<file path="src/rtl/mdu_div_unit.sv">
// mdu_div_unit: iterative radix-2 restoring divider, signed or unsigned.
// Each accepted request yields one quotient/remainder pair. A flush aborts
// any operation in progress, and the result is held while writeback stalls.
module mdu_div_unit #(
    parameter int WIDTH = 32
) (
    input  logic             clk,
    input  logic             rst_n,
    input  logic             req_valid,
    input  logic             req_ready,
    input  logic             req_flush,
    input  logic             req_signed,
    input  logic [WIDTH-1:0] req_dividend,
    input  logic [WIDTH-1:0] req_divisor,
    output logic             rsp_ready,
    output logic             rsp_valid,
    output logic [WIDTH-1:0] rsp_quotient,
    output logic [WIDTH-1:0] rsp_remainder
);

    localparam int CW = $clog2(WIDTH);

    typedef enum logic [1:0] {
        IDLE = 2'd0,
        CALC = 2'd1,
        DONE = 2'd2
    } state_t;

    state_t            state_q, state_d;
    logic [CW-1:0]     cnt_q, cnt_d;
    logic [WIDTH-1:0]  dvd_q, dvd_d;    // |dividend|, shifted out MSB first
    logic [WIDTH-1:0]  dvs_q, dvs_d;    // |divisor|
    logic [WIDTH-1:0]  prem_q, prem_d;  // partial remainder
    logic [WIDTH-1:0]  quo_q, quo_d;    // unsigned quotient bits collected so far
    logic              qneg_q, qneg_d;
    logic              rneg_q, rneg_d;
    logic [WIDTH-1:0]  quot_q, quot_d;  // registered final quotient
    logic [WIDTH-1:0]  rem_q, rem_d;    // registered final remainder

    // Operand magnitudes and the special cases that bypass iteration
    logic              a_neg, b_neg;
    logic [WIDTH-1:0]  a_abs, b_abs;
    logic              div_zero, sgn_ovf;

    assign a_neg    = req_signed & req_dividend[WIDTH-1];
    assign b_neg    = req_signed & req_divisor[WIDTH-1];
    assign a_abs    = a_neg ? (~req_dividend + 1'b1) : req_dividend;
    assign b_abs    = b_neg ? (~req_divisor + 1'b1) : req_divisor;
    assign div_zero = (req_divisor == '0);
    assign sgn_ovf  = req_signed
                    & (req_dividend == {1'b1, {(WIDTH-1){1'b0}}})
                    & (req_divisor == '1);

    // One restoring step: shift in the next dividend bit and compare at WIDTH+1 bits
    logic [WIDTH:0]    trial;
    logic [WIDTH:0]    diff;
    logic              ge;
    logic [WIDTH-1:0]  step_rem;
    logic [WIDTH-1:0]  step_quo;

    assign trial    = {prem_q, dvd_q[WIDTH-1]};
    assign diff     = trial - {1'b0, dvs_q};
    assign ge       = (trial >= {1'b0, dvs_q});
    assign step_rem = ge ? diff[WIDTH-1:0] : trial[WIDTH-1:0];
    assign step_quo = {quo_q[WIDTH-2:0], ge};

    assign rsp_ready     = (state_q == IDLE);
    assign rsp_valid     = (state_q == DONE);
    assign rsp_quotient  = quot_q;
    assign rsp_remainder = rem_q;

    // State and datapath registers; reset clears the results and the counter
    always_ff @(posedge clk) begin
        if (!rst_n) begin
            state_q <= IDLE;
            cnt_q   <= '0;
            dvd_q   <= '0;
            dvs_q   <= '0;
            prem_q  <= '0;
            quo_q   <= '0;
            qneg_q  <= 1'b0;
            rneg_q  <= 1'b0;
            quot_q  <= '0;
            rem_q   <= '0;
        end else begin
            state_q <= state_d;
            cnt_q   <= cnt_d;
            dvd_q   <= dvd_d;
            dvs_q   <= dvs_d;
            prem_q  <= prem_d;
            quo_q   <= quo_d;
            qneg_q  <= qneg_d;
            rneg_q  <= rneg_d;
            quot_q  <= quot_d;
            rem_q   <= rem_d;
        end
    end

    // Next-state and datapath update; flush overrides every transition
    always_comb begin
        state_d = state_q;
        cnt_d   = cnt_q;
        dvd_d   = dvd_q;
        dvs_d   = dvs_q;
        prem_d  = prem_q;
        quo_d   = quo_q;
        qneg_d  = qneg_q;
        rneg_d  = rneg_q;
        quot_d  = quot_q;
        rem_d   = rem_q;

        case (state_q)
            IDLE: begin
                if (req_valid && !req_flush) begin
                    if (div_zero) begin
                        quot_d  = '1;
                        rem_d   = req_dividend;
                        state_d = DONE;
                    end else if (sgn_ovf) begin
                        quot_d  = req_dividend;
                        rem_d   = '0;
                        state_d = DONE;
                    end else begin
                        dvd_d   = a_abs;
                        dvs_d   = b_abs;
                        qneg_d  = a_neg ^ b_neg;
                        rneg_d  = a_neg;
                        prem_d  = '0;
                        quo_d   = '0;
                        cnt_d   = '0;
                        state_d = CALC;
                    end
                end
            end
            CALC: begin
                prem_d = step_rem;
                quo_d  = step_quo;
                dvd_d  = {dvd_q[WIDTH-2:0], 1'b0};
                cnt_d  = cnt_q + 1'b1;
                if (cnt_q == CW'(WIDTH-1)) begin
                    quot_d  = qneg_q ? (~step_quo + 1'b1) : step_quo;
                    rem_d   = rneg_q ? (~step_rem + 1'b1) : step_rem;
                    state_d = DONE;
                end
            end
            DONE: begin
                if (req_ready) begin
                    state_d = IDLE;
                end
            end
            default: state_d = IDLE;
        endcase

        if (req_flush) begin
            state_d = IDLE;
        end
    end

endmodule
</file>
<file path="config.mk">
export PLATFORM = ihp-sg13g2
export DESIGN_NAME = mdu_div_unit
export DESIGN_NICKNAME = d
export VERILOG_FILES = /design/src/rtl/mdu_div_unit.sv
export SDC_FILE = /design/constraint.sdc
export NUM_CORES = 1
export LEC_CHECK = 0
export BUFFER_PORTS_ARGS = -buffer_cell sg13g2_buf_2
export CAP_MARGIN = 40
export CORE_MARGIN = 18
export CORE_UTILIZATION = 50
export DETAILED_ROUTE_END_ITERATION = 12
export MAX_ROUTING_LAYER = Metal4
export PLACE_DENSITY = 0.77
export REMOVE_ABC_BUFFERS = 1
export SLEW_MARGIN = 30
export SYNTH_ARGS = -nofsm -noshare
export SYNTH_HDL_FRONTEND = slang
export SYNTH_SLANG_ARGS = --single-unit
</file>
<file path="constraint.sdc">
create_clock -name clk -period 8.66 [get_ports clk]
set_input_delay 0.433 -clock clk [delete_from_list [all_inputs] [get_ports clk]]
set_output_delay 0.433 -clock clk [all_outputs]
set_load 0.01 [all_outputs]
</file>
# --- Yosys cells after proc, flatten, opt, wreduce, memory -nomap -nowiden ---
# Index checks and enable logic that the tools add are counted.
# Widths: inputs -> output; s select.
classes:
  reduce_logical: 10
  bitwise_logic: 12
  n_eq_ne: 11
  shift: 0
  muxes: 34
  n_div: 0
  magnitude_cmp: 1
  multipliers: 0
  add_sub_neg: 6
op_table:
  columns: ["cell", "count"]
  rows:
  - ["$mux 32", 19]
  - ["$pmux 32 s2", 4]
  - ["$add 32x1->32 const B", 4]
  - ["$not 32->32", 4]
  - ["$eq 32x32->1 const B", 2]
  - ["$pmux 31 s2", 1]
  - ["$ge 33x32->1", 1]
  - ["$logic_not 32->1", 1]
  - ["$sub 32x32->32", 1]
  - ["$mux 5", 3]
  - ["$reduce_and 4->1", 3]
  - ["$mux 2", 5]
  - ["$pmux 5 s2", 1]
  - ["$ne 2x2->1 const B", 4]
  - ["$pmux 2 s3", 1]
  - ["$add 5x1->5 const B", 1]
  - ["$eq 5x5->1 const B", 1]
  - ["$and 1x1->1", 4]
  - ["$ne 3x1->1 const B", 1]
  - ["$not 1->1", 3]
  - ["$reduce_and 3->1", 1]
  - ["$eq 2x1->1 const B", 1]
  - ["$eq 2x2->1 const B", 1]
  - ["$logic_not 2->1", 1]
  - ["6 further kinds", 6]
word_totals:
  input_bits: 70
  ram_bits: 0
  romBits: 0
  mem_count: 0
  latch_bits: 0
  regBits: 200

# --- Logic depth before layout (Yosys ltp) ---
# Gate-level depths: netlist of the first run.
depth:
  ltp_word: 7
  mapped_depth: 24
  mapped_depth_nobuf: 15

# --- Least setup slack after synthesis of the first run ---
# No wires, ideal clock.
synth_path:
  kind: "reg-to-reg"
  startpoint: "register dvs_q[6]"
  endpoint: "register rem_q[30], in the netlist rsp_remainder[30]"
  setup_time_ns: 0.135
  required_time_ns: 8.525
  synth_period_minus_slack_ns: 3.035
  stages_incl_launch_ff: 24
  slack_ns: 5.625
  arrival_ns: 2.901
  cell_sequence: "dfrbpq_1 -> buf_16 -> nor2b_2 -> o21ai_1 -> or4_1 -> a221oi_1 -> buf_4 -> or4_1 -> buf_2 -> nand4_1 -> a221oi_1 -> buf_4 -> or2_2 -> buf_8 -> a221oi_1 -> buf_4 -> or3_1 -> buf_4 -> or4_1 -> buf_4 -> nor3_2 -> nand3_1 -> mux2_1 -> nor4_2"
synth_between:
  elab_chain_cells: 7
synth_rtl:
  columns: ["element", "line_no", "source"]
  rows:
  - ["from (decl)", "32", "logic [WIDTH-1:0] dvs_q, dvs_d;"]
  - ["from (signal assigned)", "89", "dvs_q <= dvs_d;"]
  - ["$sub 32x32->32 or $ge 33x32->1 (tied branches)", "62, 63", null]
  - ["$mux 32 (*)", "64", "assign step_rem = ge ? diff[WIDTH-1:0] : trial[WIDTH-1:0];"]
  - ["$not 32->32", "142", "rem_d = rneg_q ? (~step_rem + 1'b1) : step_rem;"]
  - ["$add 32x1->32", "142", null]
  - ["$mux 32 (*)", "142", null]
  - ["$mux 32 (*)", "140", "if (cnt_q == CW'(WIDTH-1)) begin"]
  - ["$pmux 32 s2 (*)", "112", "case (state_q)"]
  - ["to (signal assigned)", "95", "rem_q <= rem_d;"]
  - ["to (decl)", "38", "logic [WIDTH-1:0] rem_q, rem_d;"]
# Every way passes the cells marked *; elsewhere a longest branch is shown, timed or not. The select of a mux whose other input is x is not followed.
# A chain may end at the register's enable or synchronous reset.

# --- Worst setup path in the final report of the first run ---
# Same ends and word-level chain as after synthesis.

==> flow_summary.html, run 1 <==
<table>
<tr><th>Metric</th><th>Value</th></tr>
<tr><th colspan="2">Outcome</th></tr>
<tr><td>Result of the run</td><td>finished with violations</td></tr>
<tr><td>Violated checks</td><td>fanout limit</td></tr>
<tr><th colspan="2">Route</th></tr>
<tr><td>Post-detailed-route DRC marker count</td><td>0</td></tr>
<tr><td>Final wirelength</td><td>64.7 mm</td></tr>
<tr><td>Post-detailed-route via-to-cell ratio</td><td>6.31</td></tr>
<tr><td>Average wire length per cell after detail routing</td><td>26.4 um</td></tr>
<tr><td>Number of nets still failing antenna checks after routing</td><td>0</td></tr>
<tr><td>Iter 0 DRT Violations</td><td>1183</td></tr>
<tr><td>Total iterations of the first detailed-routing run</td><td>5</td></tr>
<tr><td>Count of vias placed by the detailed router</td><td>between 15000 and 20000</td></tr>
<tr><th colspan="2">Global routing</th></tr>
<tr><td>Grt total ovfl</td><td>0</td></tr>
<tr><td>Maximum number of pins on one net before global-route repair</td><td>17</td></tr>
<tr><td>Via count of the first global-routing pass</td><td>15000</td></tr>
<tr><td>Overall fraction of global-route tracks in use</td><td>15.3%</td></tr>
<tr><td>Initial antenna violation count</td><td>0</td></tr>
<tr><td>Global-route wire length before repair</td><td>101 mm</td></tr>
<tr><th colspan="2">Timing</th></tr>
<tr><td>Number of max-fanout violations in the final report</td><td>1</td></tr>
<tr><td>Max-slew violation count</td><td>0</td></tr>
<tr><td>Share of the clock period used by the worst path after layout</td><td>around half</td></tr>
<tr><td>FMAX</td><td>239 MHz</td></tr>
<tr><td>Worst slew pin tran</td><td>0.605 ns</td></tr>
<tr><td>Unrepaired setup endpoints after global routing</td><td>no</td></tr>
<tr><td>Worst max-slew margin expressed relative to the limit</td><td>75.9%</td></tr>
<tr><td>Shortest clock period the worst path allows after layout</td><td>4.18 ns</td></tr>
<tr><td>Hold Violations, Final</td><td>0</td></tr>
<tr><td>Sum of negative setup slack</td><td>0 ns</td></tr>
<tr><td>Number of failing setup endpoints in the final timing report</td><td>0</td></tr>
<tr><td>Worst setup slack after layout</td><td>about 4.5 ns</td></tr>
<tr><td>Post-Route Skew</td><td>roughly 0.0086 ns</td></tr>
<tr><th colspan="2">Finish</th></tr>
<tr><td>Layout overhead on the synthesized area</td><td>10.1%</td></tr>
<tr><td>Share of final-layout standard cells stronger than drive strength 1</td><td>8.37%</td></tr>
<tr><td>Number of antenna repair diodes</td><td>0</td></tr>
<tr><td>Final instance count without filler cells</td><td>approximately 2500</td></tr>
<tr><td>Final Cell Area</td><td>0.0314 sq mm</td></tr>
<tr><td>NumNets Final</td><td>2514</td></tr>
<tr><th colspan="2">Worst setup path</th></tr>
<tr><td>Peak fanout along the critical path</td><td>8</td></tr>
<tr><td>Endpoint of the worst register-to-register path</td><td>rsp_remainder[30]</td></tr>
<tr><td>Cells along the critical path</td><td>buf_1 &gt; nor2b_2 &gt; o21ai_1 &gt; or4_1 &gt; a221oi_1 &gt; nor4_2 &gt; a21o_1 &gt; nand2_1 &gt; buf_1 &gt; buf_1 &gt; buf_1 &gt; or3_1 &gt; nand3b_1 &gt; or3_1 &gt; or4_1 &gt; nor3_2 &gt; nand3_1 &gt; mux2_1 &gt; nor4_2</td></tr>
<tr><td>Depth of the worst register-to-register path</td><td>19</td></tr>
<tr><td>Start point of the critical path</td><td>dvs_q[6]</td></tr>
<tr><td>Buffers plus inverters on the worst setup path</td><td>4</td></tr>
<tr><td>Endpoint type of the worst setup path</td><td>flop</td></tr>
<tr><td>Gate family responsible for the most delay along the worst path</td><td>simple AND/OR/NAND/NOR gates</td></tr>
<tr><td>Max stage delay cell, worst path</td><td>a221oi_1</td></tr>
<tr><td>Count of cell instances traversed by the critical path</td><td>19</td></tr>
<tr><td>Flop2flop setup slack</td><td>roughly 4.5 ns</td></tr>
<tr><td>Launch point of the worst reg-to-reg path</td><td>dvs_q[6]</td></tr>
<tr><td>Largest stage delay on the critical path</td><td>0.45 ns</td></tr>
<tr><td>CP Data Required Time</td><td>8.90 ns</td></tr>
<tr><td>Most repeated library cell on the critical path</td><td>buf_1</td></tr>
<tr><td>Critical path class</td><td>flop to flop</td></tr>
<tr><td>Critical path data arrival time</td><td>4.42 ns</td></tr>
<tr><td>Kind of start point of the critical path</td><td>flop</td></tr>
<tr><td>Worst setup path endpoint</td><td>rsp_remainder[30]</td></tr>
<tr><th colspan="2">Placement</th></tr>
<tr><td>Total cell area at the placement stage</td><td>0.0298 sq mm</td></tr>
<tr><td>Estimated wirelength of the detail-placed design</td><td>52.6 mm</td></tr>
<tr><td>Number of cells after detailed placement</td><td>2393</td></tr>
<tr><td>Pre-CTS setup slack</td><td>4.40 ns</td></tr>
<tr><td>Final estimated routing congestion in global placement</td><td>0.654</td></tr>
<tr><td>Number of buffer cells added on primary ports</td><td>135</td></tr>
<tr><th colspan="2">Clock tree</th></tr>
<tr><td>Sinks on Clock Net</td><td>200</td></tr>
<tr><td>Number of post-CTS setup repair buffers</td><td>0</td></tr>
<tr><td>Root buf cell</td><td>buf_8</td></tr>
<tr><td>Buffers from clock root to sink, at most</td><td>3</td></tr>
<tr><td>Clock insertion delay at the later pin of the skew report</td><td>between 0.3 and 0.4 ns</td></tr>
<tr><td>Post-cts repair resize count</td><td>0</td></tr>
<tr><td>CTS hold repair buffers</td><td>0</td></tr>
<tr><td>Number of buffers added by the clock tree synthesis step</td><td>49</td></tr>
<tr><td>Clock-pin slew reported for the worst setup and hold paths after clock tree synthesis</td><td>roughly 0.030 ns</td></tr>
<tr><td>Number of levels in the clock H-tree</td><td>5</td></tr>
<tr><td>CTS tree</td><td>done</td></tr>
<tr><th colspan="2">Yosys</th></tr>
<tr><td>Synthesized netlist cell count</td><td>2175</td></tr>
<tr><td>Cell types with the largest area share after synthesis</td><td>dfrbpq_1 (34%), nand2_1 (6.8%), a21oi_1 (6.4%), nor2_1 (5.7%), xnor2_1 (5.6%)</td></tr>
<tr><td>Top cell type's share of synthesized area</td><td>34.4%</td></tr>
<tr><td>Largest area contributor in the netlist</td><td>dfrbpq_1</td></tr>
<tr><td>Number of flip-flops and latches in the synthesized netlist</td><td>200</td></tr>
<tr><td>Count of warnings emitted by yosys</td><td>1</td></tr>
<tr><td>Post-synthesis instance area</td><td>0.0285 sq mm</td></tr>
<tr><td>Post-synthesis average cell area</td><td>between 10 and 15 sq um</td></tr>
<tr><td>Share of the yosys chip area belonging to registers</td><td>34.4%</td></tr>
<tr><td>Most used flip-flop cell after synthesis</td><td>dfrbpq_1</td></tr>
<tr><td>Count of distinct cell types in the synthesized netlist</td><td>38</td></tr>
<tr><th colspan="2">Floorplanning</th></tr>
<tr><td>Overall die width</td><td>275 um</td></tr>
<tr><td>Std-Cell Core Area</td><td>0.0558 sq mm</td></tr>
<tr><td>Number of well taps</td><td>0</td></tr>
<tr><td>Std cell rows</td><td>between 60 and 70</td></tr>
<tr><td>Vert. Die Dim</td><td>275 um</td></tr>
<tr><td>Effective utilization at floorplan</td><td>between 50% and 60%</td></tr>
<tr><td>Ports placed on the boundary</td><td>136</td></tr>
<tr><td>Area of the die</td><td>0.0755 sq mm</td></tr>
<tr><th colspan="2">Pwr</th></tr>
<tr><td>Leakage power figure</td><td>1660 nW</td></tr>
<tr><td>Worst IR Drop VDD</td><td>2560 uV</td></tr>
<tr><td>Power density of the placed cells</td><td>approximately 80 mW/mm^2</td></tr>
<tr><td>Final Power</td><td>between 2 and 2.5 mW</td></tr>
<tr><th colspan="2">Flow run</th></tr>
<tr><td>Maxcap violations</td><td>0</td></tr>
<tr><th colspan="2">Min path</th></tr>
<tr><td>Class of the worst hold path</td><td>primary input to flop</td></tr>
</table>
## synthesized netlist by cell type (39+ instances only)
cell type / count
a21oi_1: 200
a22oi_1: 39
buf_1: 178
buf_2: 63
dfrbpq_1: 200
inv_1: 74
nand2_1: 268
nand2b_1: 70
nand3_1: 102
nor2_1: 223
nor2b_1: 42
nor3_1: 61
o21ai_1: 160
xnor2_1: 109
xor2_1: 64
## report_power, final
part	switching (mW)	internal, mW
clock network	0.299	0.552
logic	0.223	0.124
registers	0.0128	1.27
## flip-flops by register name, indices dropped and copies added, names as in the netlist, 2 cells and up
name and cells:
state_q 2, quo_q 31, prem_q 32, dvd_q 32, rsp_quotient 32, dvs_q 32, cnt_q 5, rsp_remainder 32
## worst min-delay path, cell delays in order
cell and delay, ns:
buf_2 0.05, nand2b_1 0.06, a21oi_1 0.05
## layer usage
layer	vias up	wire length [um]	GRT usage, %	part of all wire [%]
Metal5	-	0	-	0
Metal4	0	3720	0.361	5.7
Metal3	632	28100	17.2	43
Metal2	7059	33000	27.7	51
Metal1	7768	-	-	-
## cells in the final DEF, fill, tap and decap left out, types with 36 or more instances in the layout
cell type,Yosys,layout
tiehi,1,200
nor3_1,61,61
buf_2,63,135
xnor2_1,109,109
nor2_1,223,223
inv_1,74,82
nor2b_1,42,42
buf_1,178,165
xor2_1,64,64
nor4_1,36,36
a21oi_1,200,200
a221oi_1,37,37
a22oi_1,39,39
nand3_1,102,102
nand2_1,268,268
nand2b_1,70,70
dfrbpq_1,200,200
o21ai_1,160,160
## logic make-up after synthesis
family | Yosys count | synth area share, %
buffers and inverters | 355 | 10.3
xor gates and xnor gates | 173 | 8.81
muxes | 8 | 0.509
DFF | 200 | 34.4
other | 1 | 0.0255
and+or+nand+nor | 979 | 30.1
AOI/OAI and AO/OA | 459 | 15.9
## per-stage QoR
step | utilization, % | hold slack [ns]
after floorplan | - | 0.273
after global placement | 53.5 | 0.277
after detailed placement | 53.5 | 0.285
after CTS | 56.2 | 0.230
after global routing | 56.2 | 0.233
final | 56.2 | 0.258
## final cells by class
class                           instances  area [sq um]
Inverter                               74           403
Multi-Input combinational cell       1619         15800
Tie cell                              200          1450
Clock inverter                          8          43.5
Timing Repair Buffer                  300          2420
Sequential cell                       200          9800
Fill cell                            3147         24400
Clock buffer                           49          1500
## worst min path at each step
| stage | start | to | slack (ns) | depth (start not counted) |
|---|---|---|---|---|
| floorplan | dvd_q[0] | dvd_q[1] | 0.27 | 2 |
| global placement | dvd_q[10] | dvd_q[11] | 0.28 | 2 |
| detailed placement | dvd_q[23] | dvd_q[24] | 0.28 | 2 |
| CTS | req_ready | state_q[1] | 0.23 | 3 |
| global route | req_ready | state_q[1] | 0.23 | 3 |
| finish | req_ready | state_q[1] | 0.26 | 3 |
(Power assumes the default switching activity.)
==> run 2: changes to the inputs <==
--- a/config.mk
+++ b/config.mk
@@ -11,7 +11,7 @@
 export CORE_UTILIZATION = 50
 export DETAILED_ROUTE_END_ITERATION = 12
 export MAX_ROUTING_LAYER = Metal4
-export PLACE_DENSITY = 0.77
+export PLACE_DENSITY = 0.8
 export REMOVE_ABC_BUFFERS = 1
 export SLEW_MARGIN = 30
 export SYNTH_ARGS = -nofsm -noshare
==> constraint.sdc (replaced) <==
create_clock -name clk -period 3.45 [get_ports clk]
set_input_delay 0.1725 -clock clk [delete_from_list [all_inputs] [get_ports clk]]
set_output_delay 0.1725 -clock clk [all_outputs]
set_load 0.01 [all_outputs]
==> run 2 against run 1 <==
  * The flow still finishes with violations (fanout limit)
  * First-iteration DRC count grew 4.1%
  * Register-to-register slack worse by 4.3 ns
  * Hold slack lost 0.21 ns
  * Flip-flop and latch count unchanged
  * Combinational power grew to 2.6 times the previous value
  * Power increased to 2.5 times the previous value
  * Core utilization increased by 0.92 points
  * Critical path depth is 1 lower
  * Die area is the same
  * Count of clock-buffer cells in the layout unchanged
  * Cell area is 1.6% higher
  * Largest cell class unchanged
  * Largest power group unchanged
==> flow_summary.html, run 2 (synthesis results as in run 1) <==
<table>
<tr><th>Metric</th><th>Value</th></tr>
<tr><th colspan="2">Worst setup path</th></tr>
<tr><td>Peak fanout along the critical path</td><td>8 (unchanged)</td></tr>
<tr><td>Kind of start point of the critical path</td><td>primary input</td></tr>
<tr><td>Endpoint type of the worst setup path</td><td>flop</td></tr>
<tr><td>Critical path class</td><td>primary input to flop</td></tr>
<tr><td>CP Data Required Time</td><td>3.70 ns (-5.20 ns)</td></tr>
<tr><td>Critical path data arrival time</td><td>3.52 ns (-0.90 ns)</td></tr>
<tr><td>Flop2flop setup slack</td><td>0.19 ns (-4.29 ns)</td></tr>
<tr><th colspan="2">Finish</th></tr>
<tr><td>NumNets Final</td><td>2554 (+1.6%)</td></tr>
<tr><td>Layout fillers</td><td>3106 (-1.3%)</td></tr>
<tr><td>Fraction of the core area covered by cells at the end of the flow</td><td>57.2% (+0.92 points)</td></tr>
<tr><td>Seq. cell area</td><td>0.00980 sq mm (unchanged)</td></tr>
<tr><td>Number of antenna repair diodes</td><td>0 (unchanged)</td></tr>
<tr><td>Final instance count without filler cells</td><td>2490 (+1.6%)</td></tr>
<tr><td>Most frequent cells in the layout</td><td>nand2_1 (267), nor2_1 (223), a21oi_1 (200), dfrbpq_1 (200), tiehi (200)</td></tr>
<tr><td>Layout overhead on the synthesized area</td><td>11.9%</td></tr>
<tr><td>Multi-input gate area in the final layout</td><td>0.0158 sq mm (+0.14%)</td></tr>
<tr><td>Share of final-layout standard cells stronger than drive strength 1</td><td>9.52% (+1.2 points)</td></tr>
<tr><td>Commonest non-fill, non-tap cell in the layout</td><td>nand2_1</td></tr>
<tr><th colspan="2">Global routing</th></tr>
<tr><td>Global-route wire length before repair</td><td>101 mm (+0.47%)</td></tr>
<tr><td>Via count of the first global-routing pass</td><td>15100 (+0.32%)</td></tr>
<tr><td>Maximum number of pins on one net before global-route repair</td><td>17 (unchanged)</td></tr>
<tr><td>Grt total ovfl</td><td>0 (unchanged)</td></tr>
<tr><td>Overall fraction of global-route tracks in use</td><td>15.3% (+0.054 points)</td></tr>
<tr><td>Initial antenna violation count</td><td>0 (unchanged)</td></tr>
<tr><th colspan="2">Route</th></tr>
<tr><td>Average wire length per cell after detail routing</td><td>26.1 um (-1.0%)</td></tr>
<tr><td>DR WL Metal4</td><td>4.76 mm (+28%)</td></tr>
<tr><td>Total iterations of the first detailed-routing run</td><td>5 (unchanged)</td></tr>
<tr><td>Metal3 wire length</td><td>27.6 mm (-1.8%)</td></tr>
<tr><td>Count of vias placed by the detailed router</td><td>15700 (+1.9%)</td></tr>
<tr><td>Iter 0 DRT Violations</td><td>1232 (+4.1%)</td></tr>
<tr><td>Post-detailed-route via-to-cell ratio</td><td>6.32 (+0.21%)</td></tr>
<tr><td>Post-detailed-route DRC marker count</td><td>0 (unchanged)</td></tr>
<tr><td>Number of nets still failing antenna checks after routing</td><td>0 (unchanged)</td></tr>
<tr><td>WL Metal2</td><td>32.8 mm (-0.51%)</td></tr>
<tr><td>Final wirelength</td><td>65.1 mm (+0.57%)</td></tr>
<tr><th colspan="2">Placement</th></tr>
<tr><td>Number of buffer cells added on primary ports</td><td>135 (unchanged)</td></tr>
<tr><td>Estimated wirelength of the detail-placed design</td><td>52.5 mm (-0.28%)</td></tr>
<tr><td>Number of cells after detailed placement</td><td>2427 (+1.4%)</td></tr>
<tr><td>Final estimated routing congestion in global placement</td><td>0.655 (+0.12%)</td></tr>
<tr><th colspan="2">Floorplanning</th></tr>
<tr><td>Ports placed on the boundary</td><td>136 (unchanged)</td></tr>
<tr><td>Std cell rows</td><td>62 (unchanged)</td></tr>
<tr><td>Effective utilization at floorplan</td><td>51.1% (unchanged)</td></tr>
<tr><td>Std-Cell Core Area</td><td>0.0558 sq mm (unchanged)</td></tr>
<tr><td>Number of well taps</td><td>0 (unchanged)</td></tr>
<tr><td>Area of the die</td><td>0.0755 sq mm (unchanged)</td></tr>
<tr><td>Vert. Die Dim</td><td>275 um (unchanged)</td></tr>
<tr><td>Overall die width</td><td>275 um (unchanged)</td></tr>
<tr><th colspan="2">Timing</th></tr>
<tr><td>Worst max-slew margin expressed relative to the limit</td><td>73.2% (-2.7 points)</td></tr>
<tr><td>FMAX</td><td>306 MHz</td></tr>
<tr><td>Hold Violations, Final</td><td>0 (unchanged)</td></tr>
<tr><td>Number of failing setup endpoints in the final timing report</td><td>0 (unchanged)</td></tr>
<tr><td>Unrepaired setup endpoints after global routing</td><td>no</td></tr>
<tr><td>Sum of negative setup slack</td><td>0 ns (unchanged)</td></tr>
<tr><td>Max-slew violation count</td><td>0 (unchanged)</td></tr>
<tr><td>Worst slew pin tran</td><td>0.672 ns (+0.0677 ns)</td></tr>
<tr><td>Shortest clock period the worst path allows after layout</td><td>3.27 ns</td></tr>
<tr><td>Number of max-fanout violations in the final report</td><td>1 (unchanged)</td></tr>
<tr><td>Post-Route Skew</td><td>0.0119 ns (+0.00328 ns)</td></tr>
<tr><td>Share of the clock period used by the worst path after layout</td><td>94.7%</td></tr>
<tr><th colspan="2">Flow run</th></tr>
<tr><td>Maxcap violations</td><td>0 (unchanged)</td></tr>
<tr><th colspan="2">Pwr</th></tr>
<tr><td>Sw Ratio</td><td>21.5% (-0.029 points)</td></tr>
<tr><td>Reported net switching power</td><td>1.35 mW (+150%)</td></tr>
<tr><td>Sequential power share</td><td>51.5% (-0.2 points)</td></tr>
<tr><td>Portion of total power attributed to combinational logic</td><td>14.6% (+0.6 points)</td></tr>
<tr><td>Worst IR Drop VDD</td><td>6870 uV (+170%)</td></tr>
<tr><td>Final Power</td><td>6.27 mW (+150%)</td></tr>
<tr><td>Power density of the placed cells</td><td>197 mW/mm^2 (+150%)</td></tr>
<tr><td>Internal power component</td><td>4.92 mW (+150%)</td></tr>
<tr><td>Leakage power figure</td><td>1640 nW (-1.3%)</td></tr>
<tr><td>Power share of the clock group</td><td>33.9% (-0.4 points)</td></tr>
<tr><th colspan="2">Clock tree</th></tr>
<tr><td>Number of buffers added by the clock tree synthesis step</td><td>49 (unchanged)</td></tr>
<tr><td>Buffers from clock root to sink, at most</td><td>3 (unchanged)</td></tr>
<tr><td>Clock insertion delay at the later pin of the skew report</td><td>0.38 ns (about the same)</td></tr>
<tr><td>Sinks on Clock Net</td><td>200 (unchanged)</td></tr>
<tr><td>Root buf cell</td><td>buf_8</td></tr>
<tr><td>Number of levels in the clock H-tree</td><td>5 (unchanged)</td></tr>
<tr><td>Clock-pin slew reported for the worst setup and hold paths after clock tree synthesis</td><td>0.03 ns (about the same)</td></tr>
<tr><td>CTS tree</td><td>done</td></tr>
<tr><th colspan="2">Outcome</th></tr>
<tr><td>Violated checks</td><td>fanout limit</td></tr>
<tr><td>Result of the run</td><td>finished with violations</td></tr>
<tr><th colspan="2">Min path</th></tr>
<tr><td>Class of the worst hold path</td><td>primary input to flop</td></tr>
</table>
## run 2: cell count changes in the layout (fill, tap and decap cells not counted)
| cell | delta |
|---|---|
| buf_1 | +9 |
| buf_2 | +20 |
| buf_8 | +9 |
| dlygate4sd3_1 | +2 |
| nand2_1 | -1 |
| nand2_2 | +1 |
| nor3_1 | -1 |
| nor3_2 | +1 |
| nor4_1 | -1 |
| nor4_2 | +1 |
## run 2: worst paths after layout
kind / cells after the start / start / endpoint
setup / recovery: 18 / req_dividend[2] / state_q[1]
setup reg to reg: 17 / prem_q[0] / rsp_remainder[25]
hold / removal: 3 / req_dividend[25] / rsp_remainder[25]
hold reg to reg: 2 / dvd_q[20] / dvd_q[21]
## run 2: area by class of cell
class                           count  share of cell area (%)
Clock buffer                       49                    4.72
Clock inverter                      8                   0.137
Inverter                           74                    1.26
Multi-Input combinational cell   1619                    49.5
Sequential cell                   200                    30.7
Tie cell                          200                    4.55
Timing Repair Buffer              340                    9.14
## run 2: worst max-delay path: stages
cell and delay, ns:
buf_2 0.08, nor4_1 0.29, nand4_1 0.33, nor4_2 0.20, and4_1 0.25, nand2b_1 0.09
nor2_1 0.09, nand2b_1 0.09, or2_1 0.16, nor4_1 0.26, a21oi_2 0.19, or3_1 0.20
a21o_1 0.14, buf_2 0.14, buf_1 0.18, buf_1 0.17, a21oi_1 0.09, dlygate4sd3_1 0.39
## run 2: power groups by stage
stage | Combinational (mW) | Sequential [mW] | Clock [mW]
final | 0.918 | 3.23 | 2.13
after global routing | 1.00 | 3.23 | 2.23
after CTS | 0.890 | 3.23 | 2.14
after detailed placement | 0.884 | 3.26 | 0
after global placement | 0.862 | 3.25 | 0
after floorplan | 0.589 | 3.25 | 0
## run 2: stage by stage
| stage | instance area [sq um] | hold slack, ns | setup WS (ns) |
|---|---|---|---|
| final | 31900 | 0.0433 | 0.182 |
| after detailed placement | 30200 | 0.286 | 0.00248 |
| after floorplan | 27400 | 0.259 | -1.09 |
| after global placement | 30200 | 0.279 | 0.143 |
| after CTS | 31800 | 0.00175 | 0.138 |
| after global routing | 31900 | 0.00455 | 0.00823 |
## run 2: layer usage
layer	track usage (%)	part of all wire (%)	vias to the layer above
Metal5	-	0	-
Metal4	0.695	7.3	0
Metal3	16.6	42	714
Metal2	28.3	50	7168
Metal1	-	-	7863
## run 2: repair_timing
item	CTS	global route
hold buffers	2	0
setup buffers	0	4
setup endpoints to repair	0	5
endpoints found under the hold margin	2	0
gates resized for setup	0	4
==> run 3: changes to the inputs <==
--- a/config.mk
+++ b/config.mk
@@ -7,11 +7,11 @@
 export LEC_CHECK = 0
 export BUFFER_PORTS_ARGS = -buffer_cell sg13g2_buf_2
 export CAP_MARGIN = 40
-export CORE_MARGIN = 18
+export CORE_MARGIN = 24
 export CORE_UTILIZATION = 50
 export DETAILED_ROUTE_END_ITERATION = 12
 export MAX_ROUTING_LAYER = Metal4
-export PLACE_DENSITY = 0.8
+export PLACE_DENSITY = 0.77
 export REMOVE_ABC_BUFFERS = 1
 export SLEW_MARGIN = 30
 export SYNTH_ARGS = -nofsm -noshare
==> constraint.sdc (replaced) <==
create_clock -name clk -period 4.1 [get_ports clk]
set_input_delay 0.205 -clock clk [delete_from_list [all_inputs] [get_ports clk]]
set_output_delay 0.205 -clock clk [all_outputs]
set_load 0.01 [all_outputs]
==> run 3 against run 2 <==
  * The flow still finishes with violations (fanout limit)
  * Die area is 8.9% higher
  * Clock power down 15%
  * First-iteration DRC count down 2.3%
  * Cell area fell by 1.1%
  * Critical path type is now flop to flop
  * Critical endpoint is now rsp_remainder[30]
==> flow_summary.html, run 3 (synthesis results as in run 1) <==
<table>
<tr><th>Metric</th><th>Value</th></tr>
<tr><th colspan="2">Worst setup path</th></tr>
<tr><td>Peak fanout along the critical path</td><td>8 (unchanged)</td></tr>
<tr><td>Endpoint type of the worst setup path</td><td>flop</td></tr>
<tr><td>Kind of start point of the critical path</td><td>flop</td></tr>
<tr><td>Start point of the critical path</td><td>dvs_q[6]</td></tr>
<tr><td>CP Data Required Time</td><td>4.35 ns (+0.65 ns)</td></tr>
<tr><td>Launch point of the worst reg-to-reg path</td><td>dvs_q[6]</td></tr>
<tr><td>Critical path data arrival time</td><td>3.75 ns (+0.23 ns)</td></tr>
<tr><td>Critical path class</td><td>flop to flop</td></tr>
<tr><th colspan="2">Floorplanning</th></tr>
<tr><td>Effective utilization at floorplan</td><td>51.0% (-0.10 points)</td></tr>
<tr><td>Std cell rows</td><td>62 (unchanged)</td></tr>
<tr><td>Std-Cell Core Area</td><td>0.0559 sq mm (+0.20%)</td></tr>
<tr><td>Overall die width</td><td>287 um (+4.4%)</td></tr>
<tr><td>Area of the die</td><td>0.0822 sq mm (+8.9%)</td></tr>
<tr><td>Number of well taps</td><td>0 (unchanged)</td></tr>
<tr><td>Vert. Die Dim</td><td>287 um (+4.4%)</td></tr>
<tr><td>Ports placed on the boundary</td><td>136 (unchanged)</td></tr>
<tr><th colspan="2">Route</th></tr>
<tr><td>Count of vias placed by the detailed router</td><td>15600 (-0.72%)</td></tr>
<tr><td>Total iterations of the first detailed-routing run</td><td>5 (unchanged)</td></tr>
<tr><td>Iter 0 DRT Violations</td><td>1204 (-2.3%)</td></tr>
<tr><td>Post-detailed-route via-to-cell ratio</td><td>6.34 (+0.21%)</td></tr>
<tr><td>Number of nets still failing antenna checks after routing</td><td>0 (unchanged)</td></tr>
<tr><td>Post-detailed-route DRC marker count</td><td>0 (unchanged)</td></tr>
<tr><td>Average wire length per cell after detail routing</td><td>26.1 um (about the same)</td></tr>
<tr><td>Final wirelength</td><td>64.4 mm (-1.0%)</td></tr>
<tr><th colspan="2">Finish</th></tr>
<tr><td>Final instance count without filler cells</td><td>2467 (-0.92%)</td></tr>
<tr><td>Layout overhead on the synthesized area</td><td>10.7%</td></tr>
<tr><td>Number of antenna repair diodes</td><td>0 (unchanged)</td></tr>
<tr><td>Share of final-layout standard cells stronger than drive strength 1</td><td>8.55% (-0.97 points)</td></tr>
<tr><td>Commonest non-fill, non-tap cell in the layout</td><td>nand2_1</td></tr>
<tr><td>Fraction of the core area covered by cells at the end of the flow</td><td>56.4% (-0.74 points)</td></tr>
<tr><td>Seq. cell area</td><td>0.00980 sq mm (unchanged)</td></tr>
<tr><td>Most frequent cells in the layout</td><td>nand2_1 (268), nor2_1 (223), a21oi_1 (200), dfrbpq_1 (200), tiehi (200)</td></tr>
<tr><td>NumNets Final</td><td>2531 (-0.90%)</td></tr>
<tr><td>Multi-input gate area in the final layout</td><td>0.0158 sq mm (-0.14%)</td></tr>
<tr><td>Layout fillers</td><td>3162 (+1.8%)</td></tr>
<tr><th colspan="2">Timing</th></tr>
<tr><td>Sum of negative setup slack</td><td>0 ns (unchanged)</td></tr>
<tr><td>Max-slew violation count</td><td>0 (unchanged)</td></tr>
<tr><td>Post-Route Skew</td><td>0.0106 ns (-0.00129 ns)</td></tr>
<tr><td>Share of the clock period used by the worst path after layout</td><td>between 80% and 90%</td></tr>
<tr><td>Shortest clock period the worst path allows after layout</td><td>about 3.5 ns</td></tr>
<tr><td>Number of max-fanout violations in the final report</td><td>1 (unchanged)</td></tr>
<tr><td>Unrepaired setup endpoints after global routing</td><td>no</td></tr>
<tr><td>Number of failing setup endpoints in the final timing report</td><td>0 (unchanged)</td></tr>
<tr><td>Worst max-slew margin expressed relative to the limit</td><td>77.5% (+4.3 points)</td></tr>
<tr><td>Hold Slack</td><td>0.0431 ns (-0.000221 ns)</td></tr>
<tr><td>Hold Violations, Final</td><td>0 (unchanged)</td></tr>
<tr><td>Worst slew pin tran</td><td>0.565 ns (-0.107 ns)</td></tr>
<tr><td>FMAX</td><td>286 MHz</td></tr>
<tr><th colspan="2">Outcome</th></tr>
<tr><td>Result of the run</td><td>finished with violations</td></tr>
<tr><td>Violated checks</td><td>fanout limit</td></tr>
<tr><th colspan="2">Clock tree</th></tr>
<tr><td>Number of buffers added by the clock tree synthesis step</td><td>49 (unchanged)</td></tr>
<tr><td>Post-cts repair resize count</td><td>0 (unchanged)</td></tr>
<tr><td>Number of post-CTS setup repair buffers</td><td>0 (unchanged)</td></tr>
<tr><td>CTS tree</td><td>done</td></tr>
<tr><td>Buffers from clock root to sink, at most</td><td>3 (unchanged)</td></tr>
<tr><td>Clock insertion delay at the later pin of the skew report</td><td>0.38 ns (about the same)</td></tr>
<tr><td>Clock-pin slew reported for the worst setup and hold paths after clock tree synthesis</td><td>0.03 ns (about the same)</td></tr>
<tr><td>Root buf cell</td><td>buf_8</td></tr>
<tr><td>Number of levels in the clock H-tree</td><td>5 (unchanged)</td></tr>
<tr><td>CTS hold repair buffers</td><td>0 (-2)</td></tr>
<tr><td>Sinks on Clock Net</td><td>200 (unchanged)</td></tr>
<tr><th colspan="2">Placement</th></tr>
<tr><td>Number of cells after detailed placement</td><td>2410 (-0.70%)</td></tr>
<tr><td>Number of buffer cells added on primary ports</td><td>135 (unchanged)</td></tr>
<tr><td>Final estimated routing congestion in global placement</td><td>0.646 (-1.3%)</td></tr>
<tr><td>Estimated wirelength of the detail-placed design</td><td>52.3 mm (-0.40%)</td></tr>
<tr><th colspan="2">Global routing</th></tr>
<tr><td>Via count of the first global-routing pass</td><td>15000 (-0.52%)</td></tr>
<tr><td>Maximum number of pins on one net before global-route repair</td><td>17 (unchanged)</td></tr>
<tr><td>Initial antenna violation count</td><td>0 (unchanged)</td></tr>
<tr><td>Overall fraction of global-route tracks in use</td><td>14.0% (-1.3 points)</td></tr>
<tr><td>Grt total ovfl</td><td>0 (unchanged)</td></tr>
<tr><td>Global-route wire length before repair</td><td>100 mm (-0.97%)</td></tr>
<tr><th colspan="2">Pwr</th></tr>
<tr><td>Power density of the placed cells</td><td>167 mW/mm^2 (-15%)</td></tr>
<tr><td>Leakage power figure</td><td>1660 nW (+1.3%)</td></tr>
<tr><td>Worst IR Drop VDD</td><td>3140 uV (-54%)</td></tr>
<tr><th colspan="2">Min path</th></tr>
<tr><td>Hold path start</td><td>req_flush</td></tr>
<tr><td>Class of the worst hold path</td><td>primary input to flop</td></tr>
<tr><th colspan="2">Flow run</th></tr>
<tr><td>Maxcap violations</td><td>0 (unchanged)</td></tr>
</table>
run 3: final cells by class:
cell class	instances	area share, %
clock buffers	49	4.77
clock inverters	8	0.138
inverters	74	1.28
multi-input cells	1619	50.0
flip-flops and latches	200	31.1
tie cells	200	4.60
repair buffers	317	8.20
run 3: per-stage QoR:
step | instance area, sq um | worst slack, ns | total power [mW]
after floorplan | 27400 | -0.435 | 3.23
after global placement | 30000 | 0.585 | 3.44
after detailed placement | 30000 | 0.567 | 3.46
after CTS | 31500 | 0.651 | 5.25
after global routing | 31500 | 0.370 | 5.42
final | 31500 | 0.605 | 5.25
run 3: critical path: stages, from the launching register on:
cell and delay, ns:
dfrbpq_1 0.20, buf_1 0.17, nand2b_1 0.14, and4_1 0.15, or4_1 0.18, a221oi_1 0.27
or4_1 0.24, nand4_1 0.13, a221oi_1 0.25, or2_2 0.18, a221oi_1 0.18, or3_1 0.27
or4_1 0.34, nor3_2 0.15, nand3_1 0.20, mux2_1 0.19, nor4_2 0.13
run 3: metal layers:
layer   global-route usage, %  routed length, um  share of wire, %  up-vias
Metal1                      -                  -                 -     7798
Metal2                   25.6              32500                50     7176
Metal3                   15.6              27800                43      658
Metal4                  0.465               4150               6.4        0
Metal5                      -                  0                 0        -
run 3: path summary, 6_finish.rpt:
check / cells after the start / slack [ns] / to
worst min register to register: 2 / 0.29 / dvd_q[7]
worst min-delay path: 3 / 0.04 / state_q[0]
worst max-delay path: 16 / 0.60 / rsp_remainder[30]
worst max register to register: 16 / 0.60 / rsp_remainder[30]
run 3: where the power goes:
group          total (mW)  internal [mW]  switching (mW)
registers            2.72           2.69          0.0271
clock network        1.80           1.17           0.630
logic               0.741          0.268           0.472
total                5.25           4.12            1.13
